## src/rtl/sbox_session_controller.sv

```systemverilog
// Session sequencer for a chaos-seeded S-box generator: seeds, warms up,
// generates with a timeout, and reports done/error with a success count.
module sbox_session_controller #(
    parameter int WARMUP  = 64,
    parameter int TIMEOUT = 4096
) (
    input  logic        clk,
    input  logic        reset,
    input  logic        start,
    input  logic        abort,
    input  logic [31:0] seed_x1,
    input  logic [31:0] seed_x2,
    input  logic [31:0] seed_x3,
    input  logic        sbox_ready,
    output logic        chaos_reset,
    output logic [31:0] chaos_x1_init,
    output logic [31:0] chaos_x2_init,
    output logic [31:0] chaos_x3_init,
    output logic        sbox_reset,
    output logic        sbox_enable_bar,
    output logic        busy,
    output logic        done,
    output logic        error,
    output logic [7:0]  gen_count
);

    typedef enum logic [2:0] {
        S_IDLE,
        S_SEED,
        S_WARMUP,
        S_GEN,
        S_DONE,
        S_ERROR
    } state_t;

    localparam bit          WARM_NONE = (WARMUP == 0);
    localparam logic [15:0] WARM_LAST = 16'((WARMUP > 0) ? WARMUP - 1 : 0);
    localparam logic [15:0] TO_LAST   = 16'(TIMEOUT - 1);

    // {chaos_reset, sbox_reset, sbox_enable_bar, busy, done, error}
    localparam logic [5:0] OUT_RST = 6'b111_000;

    state_t      state_q, state_d;
    logic [15:0] cnt_q, cnt_d;
    logic [31:0] x1_q, x1_d, x2_q, x2_d, x3_q, x3_d;
    logic [7:0]  gen_q, gen_d;
    logic [5:0]  out_q, out_d;
    logic        accept;

    always_comb begin
        state_d = state_q;
        cnt_d   = cnt_q;
        x1_d    = x1_q;
        x2_d    = x2_q;
        x3_d    = x3_q;
        gen_d   = gen_q;
        accept  = 1'b0;
        if (abort && state_q != S_IDLE) begin
            state_d = S_IDLE;
            cnt_d   = '0;
        end else begin
            case (state_q)
                S_IDLE, S_DONE, S_ERROR: begin
                    if (start) begin
                        accept  = 1'b1;
                        state_d = S_SEED;
                    end
                end
                S_SEED: begin
                    cnt_d   = '0;
                    state_d = WARM_NONE ? S_GEN : S_WARMUP;
                end
                S_WARMUP: begin
                    if (cnt_q == WARM_LAST) begin
                        state_d = S_GEN;
                        cnt_d   = '0;
                    end else begin
                        cnt_d = cnt_q + 16'd1;
                    end
                end
                S_GEN: begin
                    // ready beats a timeout landing on the same edge
                    if (sbox_ready) begin
                        state_d = S_DONE;
                        cnt_d   = '0;
                        if (gen_q != 8'hff) gen_d = gen_q + 8'd1;
                    end else if (cnt_q == TO_LAST) begin
                        state_d = S_ERROR;
                        cnt_d   = '0;
                    end else begin
                        cnt_d = cnt_q + 16'd1;
                    end
                end
                default: state_d = S_IDLE;
            endcase
        end
        if (accept) begin
            x1_d = seed_x1;
            x2_d = seed_x2;
            x3_d = seed_x3;
        end
    end

    // Outputs are registered, decoded from the state being entered
    always_comb begin
        case (state_d)
            S_IDLE:   out_d = OUT_RST;
            S_SEED:   out_d = 6'b111_100;
            S_WARMUP: out_d = 6'b011_100;
            S_GEN:    out_d = 6'b000_100;
            S_DONE:   out_d = 6'b101_010;
            S_ERROR:  out_d = 6'b111_001;
            default:  out_d = OUT_RST;
        endcase
    end

    always_ff @(posedge clk or posedge reset) begin
        if (reset) begin
            state_q <= S_IDLE;
            cnt_q   <= '0;
            x1_q    <= '0;
            x2_q    <= '0;
            x3_q    <= '0;
            gen_q   <= '0;
            out_q   <= OUT_RST;
        end else begin
            state_q <= state_d;
            cnt_q   <= cnt_d;
            x1_q    <= x1_d;
            x2_q    <= x2_d;
            x3_q    <= x3_d;
            gen_q   <= gen_d;
            out_q   <= out_d;
        end
    end

    assign chaos_reset     = out_q[5];
    assign sbox_reset      = out_q[4];
    assign sbox_enable_bar = out_q[3];
    assign busy            = out_q[2];
    assign done            = out_q[1];
    assign error           = out_q[0];
    assign chaos_x1_init   = x1_q;
    assign chaos_x2_init   = x2_q;
    assign chaos_x3_init   = x3_q;
    assign gen_count       = gen_q;

endmodule

```

## config.mk

```make
export PLATFORM = asap7
export DESIGN_NAME = sbox_session_controller
export DESIGN_NICKNAME = d
export VERILOG_FILES = /design/src/rtl/sbox_session_controller.sv
export SDC_FILE = /design/constraint.sdc
export NUM_CORES = 1
export LEC_CHECK = 0
export ABC_CLOCK_PERIOD_IN_PS = 460
export BUFFER_PORTS_ARGS = -buffer_cell BUFx2_ASAP7_75t_R
export CAP_MARGIN = 40
export CORE_MARGIN = 2
export CORE_UTILIZATION = 53
export CORNER = BC
export CTS_CLUSTER_SIZE = 16
export DETAILED_ROUTE_END_ITERATION = 16
export PLACE_DENSITY = 0.88
export SYNTH_ARGS = -nofsm -noshare
export SYNTH_HDL_FRONTEND = slang
export SYNTH_SLANG_ARGS = --single-unit
```

## constraint.sdc

```tcl
# times in ps, capacitances in fF
create_clock -name clk -period 460 [get_ports clk]
set_input_delay 46 -clock clk [delete_from_list [all_inputs] [get_ports clk]]
set_output_delay 46 -clock clk [all_outputs]
set_load 10 [all_outputs]
```

* Word level (Yosys, flattened, before mapping)
Cells that the tools add are included.
** Storage, ports and cells
- Flip-flop bits (word level) :: 129
- Input bits :: 101
- Output and inout port bits :: 110
- Logic and storage cells :: 44
** Operators by class
- Add/subtract/negate cells :: 2
- Eq/ne operators :: 13
- Muxes and demuxes :: 15
- Bitwise gates (word level) :: 1
- Reduce and logical (&&, ||, !) cells :: 6
** Operator list (number)
- two-way mux 16 bit :: 4
- case mux 16 bit (3 select lines) :: 1
- case mux 6 bit (5 select lines) :: 1
- adder 16 x 1 -> 16 bit (second input constant) :: 1
- == test 16 x 12 -> 1 bit (second input constant) :: 1
- == test 16 x 6 -> 1 bit (second input constant) :: 1
- two-way mux 3 bit :: 5
- == test 3 x 2 -> 1 bit (second input constant) :: 4
- == test 3 bit (second input constant) :: 4
- case mux 3 bit (4 select lines) :: 1
- adder 8 x 1 -> 8 bit (second input constant) :: 1
- inequality test 8 bit (second input constant) :: 1
- == test 3 x 1 -> 1 bit (second input constant) :: 2
- AND reduction 4 bit :: 1
- nonzero test 4 bit :: 1
- logical NOT 3 bit :: 1
- two-way mux 1 bit :: 3
- nonzero test 3 bit :: 1
- OR reduction 3 bit :: 1
- logical AND 1 bit :: 1
- inverter 1 bit :: 1

* Logic depth before layout (Yosys ltp)
Gate-level depths: netlist of the first run.
- Depth in word-level cells :: 7
- Mapped depth :: 8
- Gate-level depth less buffers :: 5

* Least setup slack after synthesis of the first run
Ideal clock, no wire load.
- Path type :: flip-flop to flip-flop
- From :: register cnt_q[2]
- To :: register cnt_q[15]
- Setup time :: 14.7 ps
- Arrival time :: 194.4 ps
- Data required time :: 445.3 ps
- Setup slack :: 251.0 ps
- Cell stages (with the launch flop) :: 6
- Buffers on the path :: 0
- Clock period less this slack :: 209.0 ps
- Cell sequence :: DFFASRHQNx1 > OR4x1 > OR4x2 > OR5x1 > XOR2x2 > OA21x2
** On the way
- Cells in the longest elaborated chain, start to end :: 5
- Elaborated cells on any way between the ends :: 8
- Classes of those cells :: add/sub (1); eq/ne (2); mux (5)
** Ends and longest elaborated chain
- start: declaration :: RTL line 44 : logic [15:0] cnt_q, cnt_d;
- start signal: assignment :: RTL line 128 : cnt_q <= cnt_d;
- adder 16 x 1 -> 16 bit or == test 16 x 12 -> 1 bit (tied branches) :: RTL line 78, 91, 87
- two-way mux 16 bit :: RTL line 87 : end else if (cnt_q == TO_LAST) begin
- two-way mux 16 bit :: RTL line 83 : if (sbox_ready) begin
- case mux 16 bit (3 select lines) * :: RTL line 62 : case (state_q)
- two-way mux 16 bit * :: RTL line 58 : if (abort && state_q != S_IDLE) begin
Mark *: on every way between the ends. The rest lies on a longest branch, timed or not.
A chain may end at the register's enable or synchronous reset.

* Worst setup path in the final report of the first run
- From :: register state_q[1]
- To :: register x3_q[8] (netlist: chaos_x3_init[8])
** On the way
- Cells in the longest elaborated chain, start to end :: 4
- Elaborated cells on any way between the ends :: 8
- Classes of those cells :: eq/ne (2); mux (2); reduce/logical (4)
** Ends and longest elaborated chain
- start: declaration :: RTL line 43 : state_t state_q, state_d;
- start signal: assignment :: RTL line 127 : state_q <= state_d;
- == test 3 bit or logical NOT 3 bit (tied branches) :: RTL line 62
- OR reduction 3 bit :: RTL line 62
- two-way mux 1 bit :: RTL line 62
- two-way mux 1 bit * :: RTL line 58
- end signal: assignment :: RTL line 123 : x3_q <= '0;
- end signal: assignment :: RTL line 131 : x3_q <= x3_d;
- end: declaration :: RTL line 45 : logic [31:0] x1_q, x1_d, x2_q, x2_d, x3_q, x3_d;
Marked as above.

==> results.md, run 1 <==
* Die width at 16.8 um
* DR WL M4 at 276 um
* Worst Setup SP: state_q[1]$_DFF_PP0_
* Setup-failing EPs final at 0
* Logic pwr share at 54.4%
* Worst Clk Skew at about 4.1 ps
* Total Wirelength at 2.03 mm
* Storage cell area at 48.9 um2
* CTS max path bufs at 2
* DRT iter0 DRCs at 233
* H-tree Lvls at 4
* Tightest Pin Transition at 139 ps
* Post-cts sizing count at 0
* Crit Path Class: reg -> reg
* Status: completed
* Share of layout cells above drive strength 1 at 52.7%
* Vias per inst at 6.22
* Post-synth cell types at 36
* Fin crit share at a little over 60%
* Min Tclk post-route at around 280 ps
* VDD IR-drop max at 6.63 mV
* Reg2Reg Depth at 7
* Total clock sinks at 129
* First-pass GRT wire length at 3.14 mm
* #FFs+latches synth at 129
* Syn Inst Count at between 500 and 600
* M3 wire len at about 890 um
* Top Ports at between 200 and 250
* Post-CTS Setup Bufs at 0
* CORE AREA at 158 um2
* GRT Util Overall at under 10%
* Area leader, netlist: DFFASRHQNx1
* Core Rows at between 40 and 50
* Number of remaining DRC errors at 0
* Worst path buffer plus inverter count at 2
* Switching portion of total power at 46.1%
* # diodes at 0
* Sequential area share after synthesis at ~56%
* Sequential Power Share at 28.2%
* Fmax at between 3000 and 4000 MHz
* M2 Track Usage GR at between 10% and 20%
* Clock latency at the later pin of the worst-skew pair at 62 ps
* Multi-input logic area at 30.5 um2
* Clk slew on worst S/H paths at 13 ps
* Max-cap violations at 0
* Crit-path slowest cell: DFFASRHQNx1
* Slew headroom at 56.6%
* Post-DRT Antenna Nets at 0
* Worst EP arrival at 323 ps
* R2R Path End: chaos_x3_init[8]$_DFFE_PP0P_
* CP Capture Type: register
* Synth top area share at 56.2%
* Dpl hpwl at 1.55 mm
* Crit-path max FO at 67
* Initial Utilization at 55.0%
* Internal Power at 0.00141 W
* Final nets at 1023
* M3 usage at 15.5%
* Fin. Hold Viols at 0
* PwrDens at 22800 nW/um2
* Clock share of power at 17.4%
* Die H at 16.8 um
* Flop2flop setup slack at 182 ps
* Worst setup SP type: register
* Root buf cell: BUFx4
* Crit path max-delay family: flip-flops
* NetSw at 0.00121 W
* Worst-path cell chain: NAND2x1 > AO21x1 > AO21x2 > BUFx3 > BUFx16f > OR2x2 > OA21x2
* Ys Warns at 1
* Max-slew violation count at 0
* Max incr delay on CP at 65 ps
* Die area at 283 um2
* Post-route M2 wirelength at 682 um
* Largest net degree at the start of global routing at 68
* GR Util M4 at 4.41%
* Layer with the highest usage: M2
* GP Congestion at ~0.58
* Worst EP required at 505 ps
* Mapped Avg Cell Area at 0.149 um2
* TritonRoute pass-1 iters at 4
* Top post-synthesis cells by area: DFFASRHQNx1, OA21x2, OR2x2
* Port bufs at 210
* Synth Cell Area at 87.0 um2
* Total gr overflow at 0
* Fillers at 727
* Crit path to: chaos_x3_init[8]$_DFFE_PP0P_
* Crit path depth at 7
* Pleak at 60.2 nW
* Cts bufs inserted at 17
* Async S/R FF share, synth at between 90% and 100%
* Vias in the first global route at ~5900
* Layout Utilization at a little over 70%
* Area growth from synthesis to layout at 32.1%
* Hold Path Class: in -> reg
* Routed len/inst at 1.97 um
* Hold-fix buffers, CTS at 0
* CTS tree: built
* Critical R2R Launch: state_q[1]$_DFF_PP0_
* RSZ-0062 raised after global routing: false
* Via count at 6388
* Setup TNS Final at 0 ps
* Dominant synthesized flop cell: DFFASRHQNx1
==> cell usage after synthesis, types with 2 or more instances <==
cell type / n
AND2x2: 8
AND3x1: 3
AND4x1: 2
AO21x1: 6
AOI21x1: 5
BUFx2: 12
BUFx3: 10
BUFx6f: 2
DFFASRHQNx1: 129
INVx1: 125
NAND2x1: 8
NAND3x1: 2
NOR2x1: 10
OA211x2: 6
OA21x2: 106
OAI21x1: 2
OR2x2: 101
OR3x1: 7
OR4x1: 6
OR4x2: 3
OR5x1: 4
XNOR2x2: 8
XOR2x2: 5
==> power by group through the flow <==
stage	logic (W)	clock network [W]	registers (W)
2_1_floorplan	0.00116	0	0.000742
3_3_place_gp	0.00141	0	0.000745
3_5_place_dp	0.00142	0	0.000748
4_1_cts	0.00143	0.000462	0.000740
5_1_grt	0.00147	0.000477	0.000746
6_report	0.00143	0.000457	0.000739
==> registers in the layout, indices dropped and copies added (netlist names) <==
register       flops
state_q            3
out_q              6
chaos_x1_init     32
chaos_x3_init     32
gen_count          8
chaos_x2_init     32
cnt_q             16
==> through the flow <==
| step | power [W] | cell area (um2) | setup slack (ps) | instances | hold slack (ps) |
|---|---|---|---|---|---|
| after floorplan | 0.00191 | 92.6 | 75.9 | 711 | 40.0 |
| after global placement | 0.00216 | 109 | 206 | 992 | 42.3 |
| after detailed placement | 0.00217 | 110 | 214 | 994 | 43.2 |
| after CTS | 0.00263 | 115 | 211 | 1026 | 0.567 |
| after global routing | 0.00269 | 115 | 192 | 1027 | 4.87 |
| final | 0.00262 | 115 | 182 | 1027 | 7.85 |
==> metal layers <==
metal | up-vias | share of wire (%)
M7 | - | 0
M6 | 2 | 0
M5 | 2 | 9.0
M4 | 152 | 14
M3 | 522 | 44
M2 | 3359 | 34
M1 | 2351 | -
==> how the worst min path moves through the flow <==
stage                                   startpoint                            end  slack [ps]  cells past startpoint
after floorplan           gen_count[7]$_DFFE_PP0P_       gen_count[6]$_DFFE_PP0P_          40                      1
after global placement    gen_count[7]$_DFFE_PP0P_       gen_count[6]$_DFFE_PP0P_          42                      1
after detailed placement  gen_count[7]$_DFFE_PP0P_       gen_count[6]$_DFFE_PP0P_          43                      1
after CTS                                    reset  chaos_x3_init[29]$_DFFE_PP0P_         0.6                      2
after global routing                    seed_x3[0]   chaos_x3_init[0]$_DFFE_PP0P_           5                      3
final                                  seed_x3[20]  chaos_x3_init[20]$_DFFE_PP0P_           8                      3
==> worst reg2reg max path, stage by stage (launching register included) <==
cell         delay (ps)
DFFASRHQNx1          65
NAND2x1              23
AO21x1               15
AO21x2               14
BUFx3                29
BUFx16f              27
OR2x2                74
OA21x2               16
==> cell families after synthesis <==
logic type | count (synthesis) | share of synthesized area (%)
and+or+nand+nor | 159 | 16.7
buffers and inverters | 150 | 8.70
AOI/OAI and AO/OA | 130 | 15.7
DFF | 129 | 56.2
xor gates and xnor gates | 14 | 2.60
other | 1 | 0.0503
==> layout by cell type (no fill, tap or decap), drive strengths merged <==
cell       instances
OR5                4
TIEHI            129
NAND3              2
AO21               7
AND4               3
XOR2               5
OA211              6
DFFASRHQN        129
OR4                9
AO31               1
OR3                8
XNOR2              9
OR2              101
NAND2              8
OA21             106
BUF              238
AO221              1
AND3               4
OAI21              2
INV              136
AND2               8
NOR2              11
AND5               1
AOI211             1
AOI21              5
AOI22              1
==> layout make-up <==
class	count	share of cell area, %
clock buffer	22	3.79
inverter	126	4.84
tie	129	4.91
tap	92	2.34
clock inverter	10	0.749
multi-input combinational	303	26.5
sequential	129	42.6
timing repair buffer	216	14.3
Note: power is estimated with default switching activity, not from simulation.
==> run 2, diff against run 1 <==
ABC_CLOCK_PERIOD_IN_PS = 244   (was 460)
CORE_UTILIZATION = 48   (was 53)
PLACE_DENSITY = 0.85   (was 0.88)
clock period = 244 ps   (was 460 ps; I/O delays follow)
==> results.md, run 2 (synthesis gave the netlist of run 1 again) <==
* Die area at 305 um2 (was 283 um2)
* Reg2Reg Depth at 5 (was 7)
* Total Wirelength at 2.45 mm (was 2.03 mm)
* Critical R2R Launch: state_q[2]$_DFF_PP0_ (was state_q[1]$_DFF_PP0_)
* Fmax at 4180 MHz (was 3590 MHz)
* Vias in the first global route at 6991 (was 5872)
* Fillers at 723 (was 727)
* Via count at 7503 (was 6388)
* Fin crit share at 98.0% (was 60.5%)
* # diodes at 0 (unchanged)
* Initial Utilization at 49.1% (was 55.0%)
* Crit path max-delay family: flip-flops (unchanged)
* Slew headroom at 54.4% (was 56.6%)
* Commonest non-fill, non-tap cell in the layout: BUFx2 (unchanged)
* Post-DRT Antenna Nets at 0 (unchanged)
* Total clock sinks at 129 (unchanged)
* DR WL M4 at 282 um (was 276 um)
* CORE AREA at 177 um2 (was 158 um2)
* Worst Setup SP: state_q[2]$_DFF_PP0_ (was state_q[1]$_DFF_PP0_)
* Port bufs at 210 (unchanged)
* Die width at 17.5 um (was 16.8 um)
* Area growth from synthesis to layout at 48.5% (was 32.1%)
* Worst EP arrival at 285 ps (was 323 ps)
* Sequential Power Share at 27.8% (was 28.2%)
* Clock latency at the later pin of the worst-skew pair at 62 ps (about the same)
* Share of layout cells above drive strength 1 at 61.1% (was 52.7%)
* Dpl hpwl at 1.57 mm (was 1.55 mm)
* Min Tclk post-route at 239 ps (was 278 ps)
* TritonRoute pass-1 iters at 4 (unchanged)
* Status: completed (unchanged)
* Worst-path cell chain: INVx1 > AO21x2 > BUFx6f > OR2x2 > OA21x2 (was NAND2x1 > AO21x1 > AO21x2 > BUFx3 > BUFx16f > OR2x2 > OA21x2)
* Max-cap violations at 0 (unchanged)
* Tightest Pin Transition at 146 ps (was 139 ps)
* Design Area, Final at 129 um2 (was 115 um2)
* Crit path depth at 5 (was 7)
* Final nets at 1224 (was 1023)
* NetSw at 0.00234 W (was 0.00121 W)
* Crit-path slowest cell: DFFASRHQNx1 (unchanged)
* Vias per inst at 6.08 (was 6.22)
* Clk slew on worst S/H paths at 12 ps (was 13 ps)
* Max-slew violation count at 0 (unchanged)
* CP Capture Type: register (unchanged)
* Cts bufs inserted at 17 (unchanged)
* DRT iter0 DRCs at 159 (was 233)
* Worst Clk Skew at 3.74 ps (was 4.15 ps)
* Pleak at 68.4 nW (was 60.2 nW)
* Root buf cell: BUFx4 (unchanged)
* Setup TNS Final at 0 ps (unchanged)
* RSZ-0062 raised after global routing: false (unchanged)
* Top Layer Used: M5
* Setup-failing EPs final at 0 (unchanged)
* Number of remaining DRC errors at 0 (unchanged)
* Worst EP required at 290 ps (was 505 ps)
* VDD IR-drop max at 9.48 mV (was 6.63 mV)
* Post-cts sizing count at 0 (unchanged)
* Crit-path max FO at 96 (was 67)
* Fin. Hold Viols at 0 (unchanged)
* Logic pwr share at 56.1% (was 54.4%)
* Largest net degree at the start of global routing at 97 (was 68)
* Post-route M2 wirelength at 809 um (was 682 um)
* Post-layout total power at 0.00501 W (was 0.00262 W)
* Worst setup SP type: register (unchanged)
* Worst path buffer plus inverter count at 2 (unchanged)
* Internal Power at 0.00267 W (was 0.00141 W)
* Crit Path Class: reg -> reg (unchanged)
* Area after DPL at 110 um2 (about the same)
* Clock share of power at 16.2% (was 17.4%)
* PwrDens at 38800 nW/um2 (was 22800 nW/um2)
* Hold Slack at 1.34 ps (was 7.85 ps)
* Die H at 17.5 um (was 16.8 um)
* GP Congestion at 0.570 (was 0.576)
* First-pass GRT wire length at 3.71 mm (was 3.14 mm)
* M3 wire len at 1.22 mm (was 885 um)
* Total gr overflow at 0 (unchanged)
* Hold Path Class: in -> async (was in -> reg)
* GRT Util Overall at 9.54% (was 8.73%)
* Most frequent cells in the layout: BUFx2, DFFASRHQNx1, TIEHIx1, INVx1, OA21x2 (unchanged)
* CTS tree: built (unchanged)
* Top Ports at 211 (unchanged)
* Core Rows at 49 (was 46)
* Switching portion of total power at 46.8% (was 46.1%)
* Max incr delay on CP at 57 ps (was 65 ps)
* Routed len/inst at 1.98 um (was 1.97 um)
* H-tree Lvls at 4 (unchanged)
* CTS max path bufs at 2 (unchanged)
-- run 2: cell count changes in the layout (fill, tap and decap cells not counted), sizes merged --
| cell | change |
|---|---|
| BUF | +199 |
| INV | +2 |
-- run 2: power by group through the flow --
stage	sequential [W]	combinational, W	clock [W]
after floorplan	0.00139	0.00219	0
after global placement	0.00140	0.00269	0
after detailed placement	0.00141	0.00270	0
after CTS	0.00139	0.00277	0.000815
after global routing	0.00140	0.00289	0.000842
final	0.00139	0.00281	0.000809
-- run 2: tightest hold or removal path: stages --
cell and delay, ps:
BUFx2 11, BUFx2 14, INVx3 33
-- run 2: worst paths after layout --
check	slack (ps)	end
setup / recovery	5	chaos_x3_init[2]$_DFFE_PP0P_
hold / removal	1	cnt_q[4]$_DFFE_PP0P_
setup reg to reg	5	chaos_x3_init[2]$_DFFE_PP0P_
hold reg to reg	42	gen_count[6]$_DFFE_PP0P_
max in group asynchronous	168	chaos_x1_init[5]$_DFFE_PP0P_
min in group clk	4	chaos_x1_init[20]$_DFFE_PP0P_
-- run 2: per-layer routing --
metal,track usage (%),up-vias
M4,3.79,144
M2,19.7,3995
M7,0,-
M5,3.14,0
M1,-,2753
M6,0,0
M3,19.9,611
-- run 2: through the flow --
step / worst slack, ps / cells / util [%]
floorplan: 35.0 / 711 / -
global placement: 24.1 / 1005 / 62.1
detailed placement: 22.0 / 1005 / 62.1
CTS: 20.7 / 1221 / 72.3
global route: 10.1 / 1234 / 72.9
finish: 4.90 / 1234 / 72.9
-- run 2: area by class of cell --
class | instances | area, um2 | area share, %
Tie cell | 129 | 5.64 | 4.37
Sequential cell | 129 | 48.9 | 37.9
Clock inverter | 12 | 1.01 | 0.779
Timing Repair Buffer | 417 | 30.9 | 23.9
Clock buffer | 20 | 3.79 | 2.94
Tap cell | 98 | 2.86 | 2.21
Inverter | 126 | 5.55 | 4.30
Multi-Input combinational cell | 303 | 30.5 | 23.6
-- run 2: what timing repair did --
item / in CTS / in global routing
setup buffers: 0 / 2
setup endpoints to repair: 0 / 39
endpoints found under the hold margin: 144 / 11
hold buffers: 184 / 11
==> run 3, diff against run 2 <==
ABC_CLOCK_PERIOD_IN_PS = 255   (was 244)
BUFFER_PORTS_ARGS = unset   (was -buffer_cell BUFx2_ASAP7_75t_R)
CORE_UTILIZATION = 60   (was 48)
DONT_BUFFER_PORTS = 1   (was unset)
PLACE_DENSITY = 0.84   (was 0.85)
clock period = 255 ps   (was 244 ps; I/O delays follow)
==> results.md, run 3 (synthesis gave the netlist of run 1 again) <==
* Crit path max-delay family: buffers and inverters (was flip-flops)
* Hold Path Class: in -> reg (was in -> async)
* Clk slew on worst S/H paths at 12 ps (about the same)
* Flop2flop setup slack at 2 ps (was 5 ps)
* Total gr overflow at 0 (unchanged)
* Worst Clk Skew at 4.11 ps (was 3.74 ps)
* Die H at 16.0 um (was 17.5 um)
* Tightest Pin Transition at 142 ps (was 146 ps)
* Commonest non-fill, non-tap cell in the layout: BUFx2 (unchanged)
* Worst Setup SP: state_q[0]$_DFF_PP0_ (was state_q[2]$_DFF_PP0_)
* Pleak at 65.2 nW (was 68.4 nW)
* Vias in the first global route at 6113 (was 6991)
* Most frequent cells in the layout: BUFx2, DFFASRHQNx1, TIEHIx1, INVx1, OA21x2 (unchanged)
* Area after DPL at 93.9 um2 (was 110 um2)
* Largest net degree at the start of global routing at 49 (was 97)
* Die width at 16.0 um (was 17.5 um)
* M3 wire len at 1.29 mm (was 1.22 mm)
* Dpl hpwl at 1.49 mm (was 1.57 mm)
* Crit path depth at 7 (was 5)
* Min Tclk post-route at 253 ps (was 239 ps)
* Setup-failing EPs final at 0 (unchanged)
* Design Area, Final at 118 um2 (was 129 um2)
* Crit path to: chaos_x3_init[0]$_DFFE_PP0P_ (was chaos_x3_init[2]$_DFFE_PP0P_)
* Worst EP arrival at 299 ps (was 285 ps)
* Die area at 257 um2 (was 305 um2)
* Crit-path max FO at 48 (was 96)
* Area growth from synthesis to layout at 36.2% (was 48.5%)
* Core Rows at 44 (was 49)
* GRT Util Overall at 10.4% (was 9.54%)
* Fin. Hold Viols at 0 (unchanged)
* Hold Slack at 1.39 ps (was 1.34 ps)
* Worst setup SP type: register (unchanged)
* GP Congestion at 0.588 (was 0.570)
* CTS tree: built (unchanged)
* Cts bufs inserted at 17 (unchanged)
* Root buf cell: BUFx4 (unchanged)
* Worst-path cell chain: INVx1 > AO21x1 > AO21x2 > BUFx4 > OR2x2 > BUFx2 > OA21x2 (was INVx1 > AO21x2 > BUFx6f > OR2x2 > OA21x2)
* Max-cap violations at 0 (unchanged)
* CTS max path bufs at 2 (unchanged)
* CP Capture Type: register (unchanged)
* VDD IR-drop max at 11.6 mV (was 9.48 mV)
* Total Wirelength at 2.54 mm (was 2.45 mm)
* Final setup margin at 2.02 ps (was 4.90 ps)
* Initial Utilization at 61.1% (was 49.1%)
* PwrDens at 39500 nW/um2 (was 38800 nW/um2)
* Fmax at 3950 MHz (was 4180 MHz)
* Final nets at 1077 (was 1224)
* Routed len/inst at 2.36 um (was 1.98 um)
* Crit Path Class: reg -> reg (unchanged)
* Worst EP required at 301 ps (was 290 ps)
* H-tree Lvls at 4 (unchanged)
* Status: completed (unchanged)
* Max-slew violation count at 0 (unchanged)
* Total clock sinks at 129 (unchanged)
* Share of layout cells above drive strength 1 at 55.3% (was 61.1%)
* Critical R2R Launch: state_q[0]$_DFF_PP0_ (was state_q[2]$_DFF_PP0_)
* Number of remaining DRC errors at 0 (unchanged)
* TritonRoute pass-1 iters at 6 (was 4)
* Port bufs at 0 (was 210)
* Clock latency at the later pin of the worst-skew pair at 62 ps (about the same)
* Place WS at 26.6 ps (was 22.0 ps)
* Fin crit share at 99.2% (was 98.0%)
* Max incr delay on CP at 59 ps (was 57 ps)
* Vias per inst at 6.71 (was 6.08)
* Post-route M2 wirelength at 663 um (was 809 um)
* Post-layout total power at 0.00468 W (was 0.00501 W)
* Fillers at 476 (was 723)
* First-pass GRT wire length at 3.40 mm (was 3.71 mm)
* DR WL M4 at 403 um (was 282 um)
* Reg2Reg Depth at 7 (was 5)
* CORE AREA at 142 um2 (was 177 um2)
* Slew headroom at 55.7% (was 54.4%)
* DRT iter0 DRCs at 163 (was 159)
* Via count at 7222 (was 7503)
* Crit-path slowest cell: DFFASRHQNx1 (unchanged)
* Post-DRT Antenna Nets at 0 (unchanged)
* R2R Path End: chaos_x3_init[0]$_DFFE_PP0P_ (was chaos_x3_init[2]$_DFFE_PP0P_)
* Top Ports at 211 (unchanged)
* # diodes at 0 (unchanged)
* Worst path buffer plus inverter count at 3 (was 2)
## run 3: cell types whose count changed in the layout (fill, tap and decap cells not counted), sizes merged
cell / previous run / this run
INV: 138 / 136
BUF: 437 / 292
## run 3: layout make-up
| class | instances | area, um2 | share of cell area, % |
|---|---|---|---|
| tie | 129 | 5.64 | 4.76 |
| clock buffer | 22 | 4.48 | 3.78 |
| inverter | 126 | 5.55 | 4.69 |
| clock inverter | 10 | 0.846 | 0.714 |
| multi-input combinational | 303 | 30.5 | 25.7 |
| timing repair buffer | 270 | 20.0 | 16.9 |
| tap | 88 | 2.57 | 2.17 |
| sequential | 129 | 48.9 | 41.3 |
## run 3: report_power, final
part / leakage, nW / internal (W) / switching (W)
Clock: 4.89 / 0.000515 / 0.000330
Sequential: 15.4 / 0.00121 / 0.000136
Combinational: 44.9 / 0.000740 / 0.00175
## run 3: through the flow
stage / util (%) / std cells / TNS, ps
floorplan: - / 711 / 0
global placement: 66.0 / 782 / 0
detailed placement: 66.0 / 782 / 0
CTS: 78.1 / 979 / 0
global route: 83.2 / 1077 / -4.62
finish: 83.2 / 1077 / 0
## run 3: timing repair
action,CTS,global route
hold buffers,165,96
endpoints found under the setup margin,0,16
setup buffers,0,2
endpoints found under the hold margin,158,62
gates resized for setup,0,3
## run 3: worst min-delay path, delay by kind of cell
family	cells	cell delay [ps]
AND/OR/NAND/NOR	4	37
AO/OA/AOI/OAI	1	12
## run 3: worst min-delay path by stage
| stage | start | end | slack [ps] | cells after the start |
|---|---|---|---|---|
| after global routing | seed_x1[3] | chaos_x1_init[3]$_DFFE_PP0P_ | -2 | 4 |
| after floorplan | abort | out_q[4]$_DFF_PP1_ | 33 | 1 |
| after detailed placement | abort | out_q[4]$_DFF_PP1_ | 35 | 1 |
| after global placement | abort | out_q[4]$_DFF_PP1_ | 35 | 1 |
| final | start | out_q[3]$_DFF_PP1_ | 1 | 5 |
| after CTS | seed_x1[25] | chaos_x1_init[25]$_DFFE_PP0P_ | -23 | 2 |
## run 3: layer usage
layer	up-vias	GRT usage, %
M3	773	21.1
M5	2	5.19
M2	3812	19.4
M4	175	5.40
M7	-	0
M6	0	0
M1	2460	-
